### src/rtl/scie_pkg.sv
// Shared types and constants for the SCIE request arbiter.
// Optional opcode check is enabled by SCIE_ARB_OPCODE_CHECK_EN.
package scie_pkg;

    localparam int         XLEN_DEF    = 32;
    localparam logic [6:0] SCIE_OPCODE = 7'h7B;

    typedef enum logic [1:0] {
        ST_IDLE,
        ST_EXEC,
        ST_RESP
    } state_e;

    function automatic logic is_scie(input logic [31:0] insn);
        return insn[6:0] == SCIE_OPCODE;
    endfunction

endpackage

### src/rtl/scie_rr_arb2.sv
// Two-way round-robin grant: a lone request always wins,
// a tie is broken by the pointer.
module scie_rr_arb2
    import scie_pkg::*;
(
    input  logic [1:0] i_req,
    input  logic       i_ptr,
    output logic [1:0] o_gnt
);

    always_comb begin
        o_gnt = 2'b00;
        case (i_req)
            2'b11:   o_gnt = i_ptr ? 2'b10 : 2'b01;
            default: o_gnt = i_req;
        endcase
    end

endmodule

### src/rtl/scie_arbiter.sv
// Shares one SCIE datapath between two requesters (IDLE/EXEC/RESP).
// Define SCIE_ARB_OPCODE_CHECK_EN to reject non custom-3 opcodes.
module scie_arbiter
    import scie_pkg::*;
#(
    parameter int XLEN    = XLEN_DEF,
    parameter int LATENCY = 0
) (
    input  logic              clock,
    input  logic              reset,
    input  logic [1:0]        io_req_valid,
    output logic [1:0]        io_req_ready,
    input  logic [63:0]       io_req_insn,
    input  logic [2*XLEN-1:0] io_req_rs1,
    input  logic [2*XLEN-1:0] io_req_rs2,
    output logic [1:0]        io_resp_valid,
    input  logic [1:0]        io_resp_ready,
    output logic [XLEN-1:0]   io_resp_rd,
    output logic              io_resp_illegal,
    output logic [31:0]       io_scie_insn,
    output logic [XLEN-1:0]   io_scie_rs1,
    output logic [XLEN-1:0]   io_scie_rs2,
    input  logic [XLEN-1:0]   io_scie_rd
);

    localparam int CW = (LATENCY > 0) ? $clog2(LATENCY + 1) : 1;

    state_e          r_state;
    state_e          w_next;
    logic            r_ptr;
    logic            r_idx;
    logic [31:0]     r_insn;
    logic [XLEN-1:0] r_rs1;
    logic [XLEN-1:0] r_rs2;
    logic [XLEN-1:0] r_rd;
    logic [CW-1:0]   r_cnt;

    logic [1:0]      w_gnt;
    logic            w_sel;
    logic            w_accept;
    logic            w_done;
    logic            w_cnt_zero;
    logic            w_legal;
    logic [31:0]     w_insn;
    logic [XLEN-1:0] w_rs1;
    logic [XLEN-1:0] w_rs2;

    scie_rr_arb2 u_arb (
        .i_req (io_req_valid),
        .i_ptr (r_ptr),
        .o_gnt (w_gnt)
    );

    assign w_sel      = w_gnt[1];
    assign w_insn     = w_sel ? io_req_insn[63:32] : io_req_insn[31:0];
    assign w_rs1      = w_sel ? io_req_rs1[2*XLEN-1:XLEN] : io_req_rs1[XLEN-1:0];
    assign w_rs2      = w_sel ? io_req_rs2[2*XLEN-1:XLEN] : io_req_rs2[XLEN-1:0];
    assign w_accept   = (r_state == ST_IDLE) && (|io_req_valid);
    assign w_done     = (r_state == ST_RESP) && io_resp_ready[r_idx];
    assign w_cnt_zero = (r_cnt == '0);

`ifdef SCIE_ARB_OPCODE_CHECK_EN
    logic r_illegal;

    assign w_legal         = is_scie(w_insn);
    assign io_resp_illegal = r_illegal;

    always_ff @(posedge clock) begin
        if (reset) begin
            r_illegal <= 1'b0;
        end else if (w_accept) begin
            r_illegal <= ~w_legal;
        end
    end
`else
    assign w_legal         = 1'b1;
    assign io_resp_illegal = 1'b0;
`endif

    always_ff @(posedge clock) begin
        if (reset) begin
            r_state <= ST_IDLE;
        end else begin
            r_state <= w_next;
        end
    end

    always_comb begin
        w_next        = r_state;
        io_req_ready  = 2'b00;
        io_resp_valid = 2'b00;
        case (r_state)
            ST_IDLE: begin
                io_req_ready = reset ? 2'b00 : w_gnt;
                if (w_accept) begin
                    w_next = w_legal ? ST_EXEC : ST_RESP;
                end
            end
            ST_EXEC: begin
                if (w_cnt_zero) begin
                    w_next = ST_RESP;
                end
            end
            ST_RESP: begin
                if (!reset) begin
                    io_resp_valid = r_idx ? 2'b10 : 2'b01;
                end
                if (w_done) begin
                    w_next = ST_IDLE;
                end
            end
            default: w_next = ST_IDLE;
        endcase
    end

    // Rejected opcodes never reach the datapath, so insn stays 0.
    always_ff @(posedge clock) begin
        if (reset) begin
            r_ptr  <= 1'b0;
            r_idx  <= 1'b0;
            r_insn <= '0;
            r_rs1  <= '0;
            r_rs2  <= '0;
            r_rd   <= '0;
            r_cnt  <= '0;
        end else begin
            if (w_accept) begin
                r_idx  <= w_sel;
                r_insn <= w_legal ? w_insn : 32'h0;
                r_rs1  <= w_rs1;
                r_rs2  <= w_rs2;
                r_rd   <= '0;
                r_cnt  <= CW'(LATENCY);
            end
            if (r_state == ST_EXEC) begin
                if (w_cnt_zero) begin
                    r_rd <= io_scie_rd;
                end else begin
                    r_cnt <= r_cnt - 1'b1;
                end
            end
            if (w_done) begin
                r_ptr <= ~r_idx;
            end
        end
    end

    assign io_scie_insn = r_insn;
    assign io_scie_rs1  = r_rs1;
    assign io_scie_rs2  = r_rs2;
    assign io_resp_rd   = r_rd;

endmodule

### config.mk
export PLATFORM = ihp-sg13g2
export DESIGN_NAME = scie_arbiter
export DESIGN_NICKNAME = d
export VERILOG_FILES = /design/src/rtl/scie_pkg.sv /design/src/rtl/scie_rr_arb2.sv /design/src/rtl/scie_arbiter.sv
export SDC_FILE = /design/constraint.sdc
export NUM_CORES = 1
export LEC_CHECK = 0
export ABC_AREA = 1
export BUFFER_PORTS_ARGS = -buffer_cell sg13g2_buf_2
export CAP_MARGIN = 40
export CELL_PAD_IN_SITES_DETAIL_PLACEMENT = 0
export CELL_PAD_IN_SITES_GLOBAL_PLACEMENT = 1
export CORE_MARGIN = 20
export CORE_UTILIZATION = 40
export DETAILED_ROUTE_END_ITERATION = 8
export PLACE_DENSITY = 0.95
export SLEW_MARGIN = 5
export SYNTH_ARGS = -nofsm -noshare
export SYNTH_HDL_FRONTEND = slang
export SYNTH_SLANG_ARGS = --single-unit
### constraint.sdc
create_clock -name clock -period 2.45 [get_ports clock]
set_clock_uncertainty 0.2 [all_clocks]
set_input_delay 0.1225 -clock clock [delete_from_list [all_inputs] [get_ports clock]]
set_output_delay 0.1225 -clock clock [all_outputs]
set_load 0.01 [all_outputs]
==> results.toml, run 1 <==
[worst_setup_path]
cp_num_cells = 11
cpLargestDelayFamily = "buffers and inverters"
worstReg2RegEnd = "io_scie_rs2[30]"
cp_data_arrival_time_ps = 2100
cp_common_cell = "buf_1"
path_cells = "nor2_2, inv_2, nor2_2, buf_1, buf_1, buf_1, buf_1, nand2_1, nor2b_1, dlygate4sd3_1, nor2_1"
path_max_fanout = 8
r2r_start = "r_state[1]"
worstRegToRegCells = 11
worstSetupPathType = "register to register"
end_kind = "register"
cpPeakStageDelay_ps = 380
cp.required_ps = 2500
crit_buf_inv = 6
reg2reg_slack_ps = 390
slowest_stage = "dlygate4sd3_1"
start_kind = "register"

[final_layout]
mostFrequentLayoutCells = "buf_2, dlygate4sd3_1, nand2_1, dfrbpq_1, tiehi"
final_nets = 1960
drive_gt1_share_pct = 27.7
layout_commonest_cell = "buf_2"
synthToLayoutAreaGrowth_pct = 64.9
fillers = 1597
final_cell_area_um2 = 22900
layout.cells.non_filler = 1733
finish.utilization_pct = 67.9
antenna_cells = 0

[clocking]
cts_resized = 0
cts-root-buf = "buf_8"
clockBufferDepth = 3
clk-insertion-delay-late_ps = 370
numCtsBuffers = 49
path_clk_slew_ps = 30
clock-sinks = 133
htreeDepth = 5
cts_tree = "built"

[power_and_ir_drop]
powerDensity_nw_per_um2 = 330
leakagePower_nw = 888
ir_drop_mv = 8.35

[sta]
fmax_mhz = 486
slew_headroom_pct = 88.9
min_period_ps = 2060
tightest_slew_ps = 278
slew_viol_final = 0
setup_viol = 0
fin_ws_ps = 391
setup_tns_ps = 0
fin_crit_sh_pct = 84.0
rsz0062_at_grt = "false"
drv_fanout = 1
final-hold-violation-count = 0

[yosys]
avgSynthCellArea_um2 = 15.0
syn_area_um2 = 13900
synth_cells = 926
ys.flop_type = "dfrbpq_1"
yosys.cell_types.count = 23
ys_ff_latch = 133
ys_warn_count = 1
ys_seq_area_share_pct = 46.9

[placed_design]
port_buffers = 361
routabilityCongestion = 0.619
dpl.hpwl_mm = 32.8
place_area_um2 = 17600
dp_slack_ps = 734
dp.cells = 1451

[grt]
grt_pass1_wl_mm = 67.9
grt_start_max_net_pins = 17
grt_usage_pct = 11.7
grt_pass1_vias = 9045
antenna_found_initial = 0
globalRouteOverflowTotal = 0

[floorplan]
die_h_um = 226
die_w_um = 226
pin_count = 363
die_area_um2 = 51200
std_cell_rows = 48
initial_utilization_pct = 41.2
tapCellCount = 0
core_area_um2 = 33700

[hold_path]
min_to = "io_scie_insn[1]"
hold_path.class = "primary input to register"
hp-start = "io_req_valid[0]"
hold_depth = 6

[drt]
detail-route-antenna-nets = 0
initialDrtViolationCount = 549
vias = 9007
route.detailed.drc = 0
wl_per_cell_um = 26.6
postRouteWirelength_mm = 46.2
firstDrtPassIters = 4
viasPerCell = 5.20

[job]
maxCapViolCount = 0

[run_status]
status = "finished, violations left"
violations = "max-fanout violations"
worst max path at each step:
stage / slack, ps / to / startpoint
2_1_floorplan: 1380 / io_scie_rs1[10] / r_ptr
3_3_place_gp: 750 / io_scie_insn[31] / io_req_valid[1]
3_5_place_dp: 730 / io_scie_rs2[29] / io_req_valid[1]
4_1_cts: 390 / io_scie_rs2[29] / r_state[1]
5_1_grt: 210 / io_scie_rs1[0] / r_state[1]
6_report: 390 / io_scie_rs2[30] / r_state[1]
cells by family after synthesis:
| family | after synthesis | share of synthesized area (%) |
|---|---|---|
| and+or+nand+nor | 533 | 32.2 |
| AOI/OAI and AO/OA | 166 | 10.8 |
| DFF | 133 | 46.9 |
| buffers and inverters | 92 | 9.95 |
| other | 2 | 0.105 |
timing repair:
action,CTS,global route
hold buffers,228,0
setup buffers,0,0
hold endpoints to repair,133,0
setup endpoints to repair,0,0
where the power goes:
part           switching (mW)  internal (mW)  total, mW
Clock                   0.809           1.94       2.75
Sequential             0.0914           3.25       3.35
Combinational           0.684          0.776       1.46
Total                    1.58           5.97       7.55
flip-flops by register name (all words and copies together), names as in the netlist:
name,flops
io_scie_insn,32
r_idx,1
io_scie_rs1,32
io_resp_rd,32
r_state,2
io_scie_rs2,32
r_cnt,1
r_ptr,1
routing by layer:
metal / wire length (um) / vias up / global-route usage (%)
Metal3: 19400 / 306 / 17.3
Metal4: 2280 / 0 / 0.557
Metal5: 0 / - / 0
Metal1: - / 4590 / -
Metal2: 24500 / 4111 / 30.5
cells in the mapped netlist (17+ instances only):
library cell  number  area [um2]
dfrbpq_1         133        6520
nand2_2           20         218
a21oi_1           34         308
nand3_1           96         871
buf_8             28         660
nor2_2            22         240
nand2_1          179        1300
nor2_1           114         827
buf_2             17         154
o21ai_1          132        1200
buf_1             22         160
nor2b_2           18         229
nor2b_1           80         726
worst register-to-register path, stage delays in order (launching register included):
cell	delay, ps
dfrbpq_1	200
nor2_2	70
inv_2	40
nor2_2	160
buf_1	170
buf_1	160
buf_1	180
buf_1	200
nand2_1	90
nor2b_1	60
dlygate4sd3_1	380
nor2_1	30
cell type report:
cell class | instances | area [um2] | share of cell area [%]
tie cells | 134 | 973 | 4.25
inverters | 11 | 79.8 | 0.349
multi-input cells | 699 | 5970 | 26.1
clock inverters | 5 | 27.2 | 0.119
repair buffers | 702 | 7820 | 34.2
clock buffers | 49 | 1500 | 6.57
flip-flops and latches | 133 | 6520 | 28.5
metrics by stage:
step / power (mW) / hold slack [ps]
floorplan: 4.05 / 65.3
global placement: 4.42 / 81.6
detailed placement: 4.43 / 87.3
CTS: 7.54 / 56.7
global route: 7.84 / 97.0
finish: 7.55 / 70.9
(Power assumes the default switching activity.)
==> inputs of run 2 (changes only) <==
--- a/config.mk
+++ b/config.mk
@@ -5,15 +5,15 @@
 export SDC_FILE = /design/constraint.sdc
 export NUM_CORES = 1
 export LEC_CHECK = 0
-export ABC_AREA = 1
+export ABC_AREA = 0
 export BUFFER_PORTS_ARGS = -buffer_cell sg13g2_buf_2
 export CAP_MARGIN = 40
 export CELL_PAD_IN_SITES_DETAIL_PLACEMENT = 0
 export CELL_PAD_IN_SITES_GLOBAL_PLACEMENT = 1
 export CORE_MARGIN = 20
-export CORE_UTILIZATION = 40
+export CORE_UTILIZATION = 35
 export DETAILED_ROUTE_END_ITERATION = 8
-export PLACE_DENSITY = 0.95
+export PLACE_DENSITY = 0.89
 export SLEW_MARGIN = 5
 export SYNTH_ARGS = -nofsm -noshare
 export SYNTH_HDL_FRONTEND = slang
==> constraint.sdc (replaced) <==
create_clock -name clock -period 1.8 [get_ports clock]
set_clock_uncertainty 0.2 [all_clocks]
set_input_delay 0.09 -clock clock [delete_from_list [all_inputs] [get_ports clock]]
set_output_delay 0.09 -clock clock [all_outputs]
set_load 0.01 [all_outputs]
==> run 2 against run 1 <==
Against the previous run:
- the flow finishes with violations (negative hold slack, max-fanout violations)
- worst setup slack worse by 350 ps
- combinational power increased by 30%
- die area is 15% higher
- synthesized cell count is 7.2% lower
- final area up 4.6%
- via count rose by 12%
- critical path depth is 2 lower
- clock power grew 39%
- clock-buffer cell count unchanged
==> results.toml, run 2 <==
[floorplan]
die_area_um2 = 58900
std_cell_rows = 52
die_h_um = 243
pin_count = 363
initial_utilization_pct = 36.2
tapCellCount = 0
die_w_um = 243
core_area_um2 = 39700

[power_and_ir_drop]
powerDensity_nw_per_um2 = 426
power_mw = 10.2
ir_drop_mv = 8.33
leakagePower_nw = 1220

[yosys]
ys.flop_type = "dfrbpq_1"
avgSynthCellArea_um2 = 16.7
ys_ff_latch = 133
synth_area_leaders = "dfrbpq_1, a221oi_1, o21ai_1"
yosys.cell_types.count = 29
synth.top_cells.by_count = "a221oi_1, dfrbpq_1, inv_1"
synth_top_area_share_pct = 45.3
yosys.area.top_type = "dfrbpq_1"
ys_seq_area_share_pct = 45.3
syn_area_um2 = 14400
ys_warn_count = 1
yosysMostFrequentCell = "a221oi_1"
synth_cells = 859

[worst_setup_path]
cp-startpoint = "io_req_valid[1]"
cp.required_ps = 1840
path_max_fanout = 7
slowest_stage = "dlygate4sd3_1"
r2r_start = "r_state[1]"
end_kind = "register"
cp_num_cells = 9
path_cells = "dlygate4sd3_1, buf_2, buf_2, buf_1, buf_1, and2_1, a221oi_1, a221oi_1, dlygate4sd3_1"
crit_end = "io_scie_rs1[2]"
reg2reg_slack_ps = 60
cpPeakStageDelay_ps = 400
worstSetupPathType = "primary input to register"
cp_data_arrival_time_ps = 1800
cpLargestDelayFamily = "buffers and inverters"
start_kind = "primary input"
worstReg2RegEnd = "io_scie_insn[16]"
crit_buf_inv = 6
worstRegToRegCells = 7

[sta]
fmax_mhz = 568
slew_headroom_pct = 91.3
fin_crit_sh_pct = 97.8
final-hold-violation-count = 1
setup_tns_ps = 0
drv_fanout = 1
holdWs_ps = -26.5
rsz0062_at_grt = "true"
setup_viol = 0
tightest_slew_ps = 217
slew_viol_final = 0
min_period_ps = 1760

[final_layout]
final_cell_area_um2 = 24000
final_nets = 1942
layout.cells.non_filler = 1715
finish.utilization_pct = 60.3
synthToLayoutAreaGrowth_pct = 66.5
layout_commonest_cell = "buf_2"
mostFrequentLayoutCells = "buf_2, dlygate4sd3_1, a221oi_1, inv_1, tiehi"
drive_gt1_share_pct = 27.6
antenna_cells = 0

[grt]
grt_pass1_wl_mm = 75.7
antenna_found_initial = 0
grt_start_max_net_pins = 17
grt_usage_pct = 11.3
grt_pass1_vias = 9971
globalRouteOverflowTotal = 0

[drt]
route.detailed.drc = 0
wl_per_cell_um = 30.3
initialDrtViolationCount = 1078
vias = 10067
detail-route-antenna-nets = 0
firstDrtPassIters = 5
viasPerCell = 5.87
postRouteWirelength_mm = 52.0

[run_status]
status = "finished, violations left"
violations = "negative hold slack, max-fanout violations"

[hold_path]
hold_path.class = "primary input to register"
hp-start = "io_req_valid[0]"

[clocking]
clk-insertion-delay-late_ps = 370
cts_tree = "built"
clock-sinks = 133
path_clk_slew_ps = 30
cts-root-buf = "buf_8"
clockBufferDepth = 3
numCtsBuffers = 49
htreeDepth = 5

[placed_design]
dpl.hpwl_mm = 36.1
routabilityCongestion = 0.592
dp.cells = 1416
place_area_um2 = 18300
port_buffers = 361

[job]
maxCapViolCount = 0
[run 2: worst min-delay path by stage]
| stage | slack, ps | cells past startpoint | end |
|---|---|---|---|
| floorplan | -10 | 2 | io_resp_rd[0] |
| global placement | 50 | 3 | io_resp_rd[27] |
| detailed placement | 60 | 3 | io_resp_rd[27] |
| CTS | 30 | 5 | io_scie_rs1[11] |
| global route | 5 | 4 | r_cnt |
| finish | -30 | 4 | r_cnt |
[run 2: worst min-delay path, cell delays in order]
cell and delay (ps):
buf_2 100, nor2_2 60, nand2b_2 160, and2_1 100
[run 2: kinds of logic (layout without fill, tap and decap cells)]
kind of cell           Yosys count  in the layout  synth area share [%]
multiplexers                     1              1                 0.126
buffers and inverters          244            968                  16.8
AO/OA/AOI/OAI                  327            327                  27.9
flip-flops                     133            133                  45.3
AND/OR/NAND/NOR                152            152                  9.75
other                            2            134                 0.101
[run 2: area by class of cell]
class | count | area (um2)
clock buffers | 49 | 1500
clock inverters | 5 | 27.2
fillers | 1990 | 15800
inverters | 132 | 729
multi-input cells | 480 | 5460
flip-flops and latches | 133 | 6520
tie cells | 134 | 973
repair buffers | 782 | 8750
[run 2: metal layers]
metal	routed length, um	vias up	GRT usage, %
Metal5	72	-	0
Metal4	3860	13	1.45
Metal3	21800	543	16.6
Metal2	26300	4686	28.5
Metal1	-	4825	-
[run 2: report_power, final]
group | switching [mW] | internal [mW] | total [mW]
clock network | 1.17 | 2.64 | 3.81
registers | 0.111 | 4.38 | 4.49
logic | 0.897 | 1.00 | 1.90
total | 2.17 | 8.02 | 10.2
[run 2: what timing repair did]
action                     CTS  global route
gates resized for setup      0            36
hold endpoints to repair   133             0
hold buffers               241             0
setup endpoints to repair    0            59
setup buffers                0             4
[run 2: through the flow]
step                hold slack, ps  setup WS, ps
floorplan                    -11.2           712
detailed placement            56.1           345
global placement              52.9           368
finish                       -26.5          39.5
global route                  5.35         -28.1
CTS                           28.8          1.71
==> inputs of run 3 (changes only) <==
--- a/config.mk
+++ b/config.mk
@@ -6,7 +6,7 @@
 export NUM_CORES = 1
 export LEC_CHECK = 0
 export ABC_AREA = 0
-export BUFFER_PORTS_ARGS = -buffer_cell sg13g2_buf_2
+export BUFFER_PORTS_ARGS = -buffer_cell sg13g2_buf_4
 export CAP_MARGIN = 40
 export CELL_PAD_IN_SITES_DETAIL_PLACEMENT = 0
 export CELL_PAD_IN_SITES_GLOBAL_PLACEMENT = 1
==> run 3 against run 2 <==
Against the previous run:
- the flow finishes with violations (max-fanout violations)
- sequential power about the same
- critical path depth decreased by 2
- clock-buffer cell count unchanged
- routed wire length increased by 3.3%
- combinational power increased by 15%
- non-clock buffer count increased by 9
- register-to-register slack got worse by 30 ps
- final area increased by 8.8%
- die area unchanged
- sequential share of layout area decreased by 2.2 points
- clock power about the same
- total power increased by 3.0%
- largest cell class unchanged
- largest power group unchanged
==> results.toml, run 3 (same netlist as run 2, synthesis figures left out) <==
[run_status]
status = "finished, violations left"
violations = "max-fanout violations"

[drt]
vias = 10035
firstDrtPassIters = 5
postRouteWirelength_mm = 53.7
viasPerCell = 5.82
initialDrtViolationCount = 971
route.detailed.drc = 0
wl_per_cell_um = 31.1
detail-route-antenna-nets = 0
wl_metal3_mm = 22.3
route.metal4.wl_mm = 3.23
wl_metal2_mm = 28.1

[power_and_ir_drop]
power_frac_clock_pct = 36.4
power.share.sequential_pct = 42.9
p_switching_mw = 2.22
p_int_mw = 8.28
swShare_pct = 21.1
ir_drop_mv = 15.5
leakagePower_nw = 1150
powerDensity_nw_per_um2 = 403
combPwrFrac_pct = 20.7

[grt]
grt_pass1_vias = 10134
globalRouteOverflowTotal = 0
grt_usage_pct = 11.7
antenna_found_initial = 1
grt_start_max_net_pins = 17
grt_pass1_wl_mm = 78.3

[final_layout]
drive_gt1_share_pct = 26.7
final_nets = 1951
layout.cells.non_filler = 1724
layout_commonest_cell = "buf_4"
finish.utilization_pct = 65.6
antenna_cells = 0
synthToLayoutAreaGrowth_pct = 81.2
mostFrequentLayoutCells = "buf_4, dlygate4sd3_1, a221oi_1, inv_1"

[sta]
rsz0062_at_grt = "true"
setup_viol = 0
drv_fanout = 1
setup_tns_ps = 0
slew_viol_final = 0
min_period_ps = 1770
holdWs_ps = 22.8
fmax_mhz = 565
fin_ws_ps = 31.3
slew_headroom_pct = 91.2
final-hold-violation-count = 0
tightest_slew_ps = 220
fin_crit_sh_pct = 98.3

[hold_path]
hold_path.class = "primary input to register"
hold_depth = 5
min_to = "io_scie_rs2[1]"
hp-start = "io_req_valid[1]"

[floorplan]
std_cell_rows = 52
core_area_um2 = 39700
die_w_um = 243
die_h_um = 243
pin_count = 363
die_area_um2 = 58900
initial_utilization_pct = 36.2
tapCellCount = 0

[worst_setup_path]
end_kind = "register"
reg2reg_slack_ps = 30
cp_data_arrival_time_ps = 1820
worstRegToRegCells = 7
start_kind = "register"
cp.required_ps = 1850
worstReg2RegEnd = "io_scie_rs2[19]"
path_max_fanout = 8
r2r_start = "r_state[0]"
worstSetupPathType = "register to register"

[clocking]
cts_tree = "built"
numCtsBuffers = 49
clock-sinks = 133
cts-root-buf = "buf_8"
path_clk_slew_ps = 30
htreeDepth = 5
clk-insertion-delay-late_ps = 370
clockBufferDepth = 3

[placed_design]
dp_slack_ps = 353
dp.cells = 1410
port_buffers = 361
dpl.hpwl_mm = 36.9
routabilityCongestion = 0.592

[job]
maxCapViolCount = 0
[run 3: changes by cell type in the layout (fill, tap and decap cells not counted), sizes merged]
cell / delta
dlygate4sd3: +15
buf: -7
dlygate4sd2: +1
[run 3: power by group through the flow]
stage,combinational [mW],clock [mW],sequential [mW]
global route,2.34,4.02,4.52
detailed placement,1.60,0,4.52
CTS,2.09,3.84,4.50
global placement,1.59,0,4.51
finish,2.18,3.82,4.50
floorplan,0.791,0,4.55
[run 3: worst max path at each step]
stage               startpoint                to  depth (start not counted)  slack (ps)
2_1_floorplan            r_ptr    io_scie_rs1[0]                          6         710
3_3_place_gp        r_state[1]   io_scie_rs2[12]                          6         400
3_5_place_dp   io_req_valid[1]  io_scie_insn[24]                          7         350
4_1_cts             r_state[0]  io_scie_insn[28]                          6          20
5_1_grt                  r_ptr    io_scie_rs2[2]                          6         -40
6_report            r_state[0]   io_scie_rs2[19]                          7          30
[run 3: layout make-up]
class / instances / area [um2]
clock inverter: 5 / 27.2
sequential: 133 / 6520
timing repair buffer: 791 / 10900
tie: 134 / 973
multi-input combinational: 480 / 5450
fill: 1824 / 13700
clock buffer: 49 / 1500
inverter: 132 / 729
[run 3: critical path, cell delays in order, from the launching register on]
cell           delay (ps)
dfrbpq_1              230
or2_2                 180
buf_8                  90
buf_1                  70
buf_1                 150
a221oi_1              190
a221oi_1              130
dlygate4sd3_1         410
[run 3: metrics by stage]
stage                     area (um2)  power [mW]
after floorplan                15300        5.34
after global placement         20200        6.10
after detailed placement       20200        6.13
after CTS                      26000        10.4
after global routing           26100        10.9
final                          26100        10.5
[run 3: metal layers]
metal | track usage, % | share of wire (%) | up-vias
Metal2 | 30.5 | 52 | 4682
Metal4 | 0.794 | 6.0 | 6
Metal1 | - | - | 4846
Metal5 | 0 | 0.024 | -
Metal3 | 17.0 | 42 | 501
[run 3: timing repair]
item	4_1_cts	5_1_grt
endpoints found under the setup margin	0	93
resized for setup	0	29
hold endpoints to repair	133	2
setup buffers	0	3
hold buffers	257	2
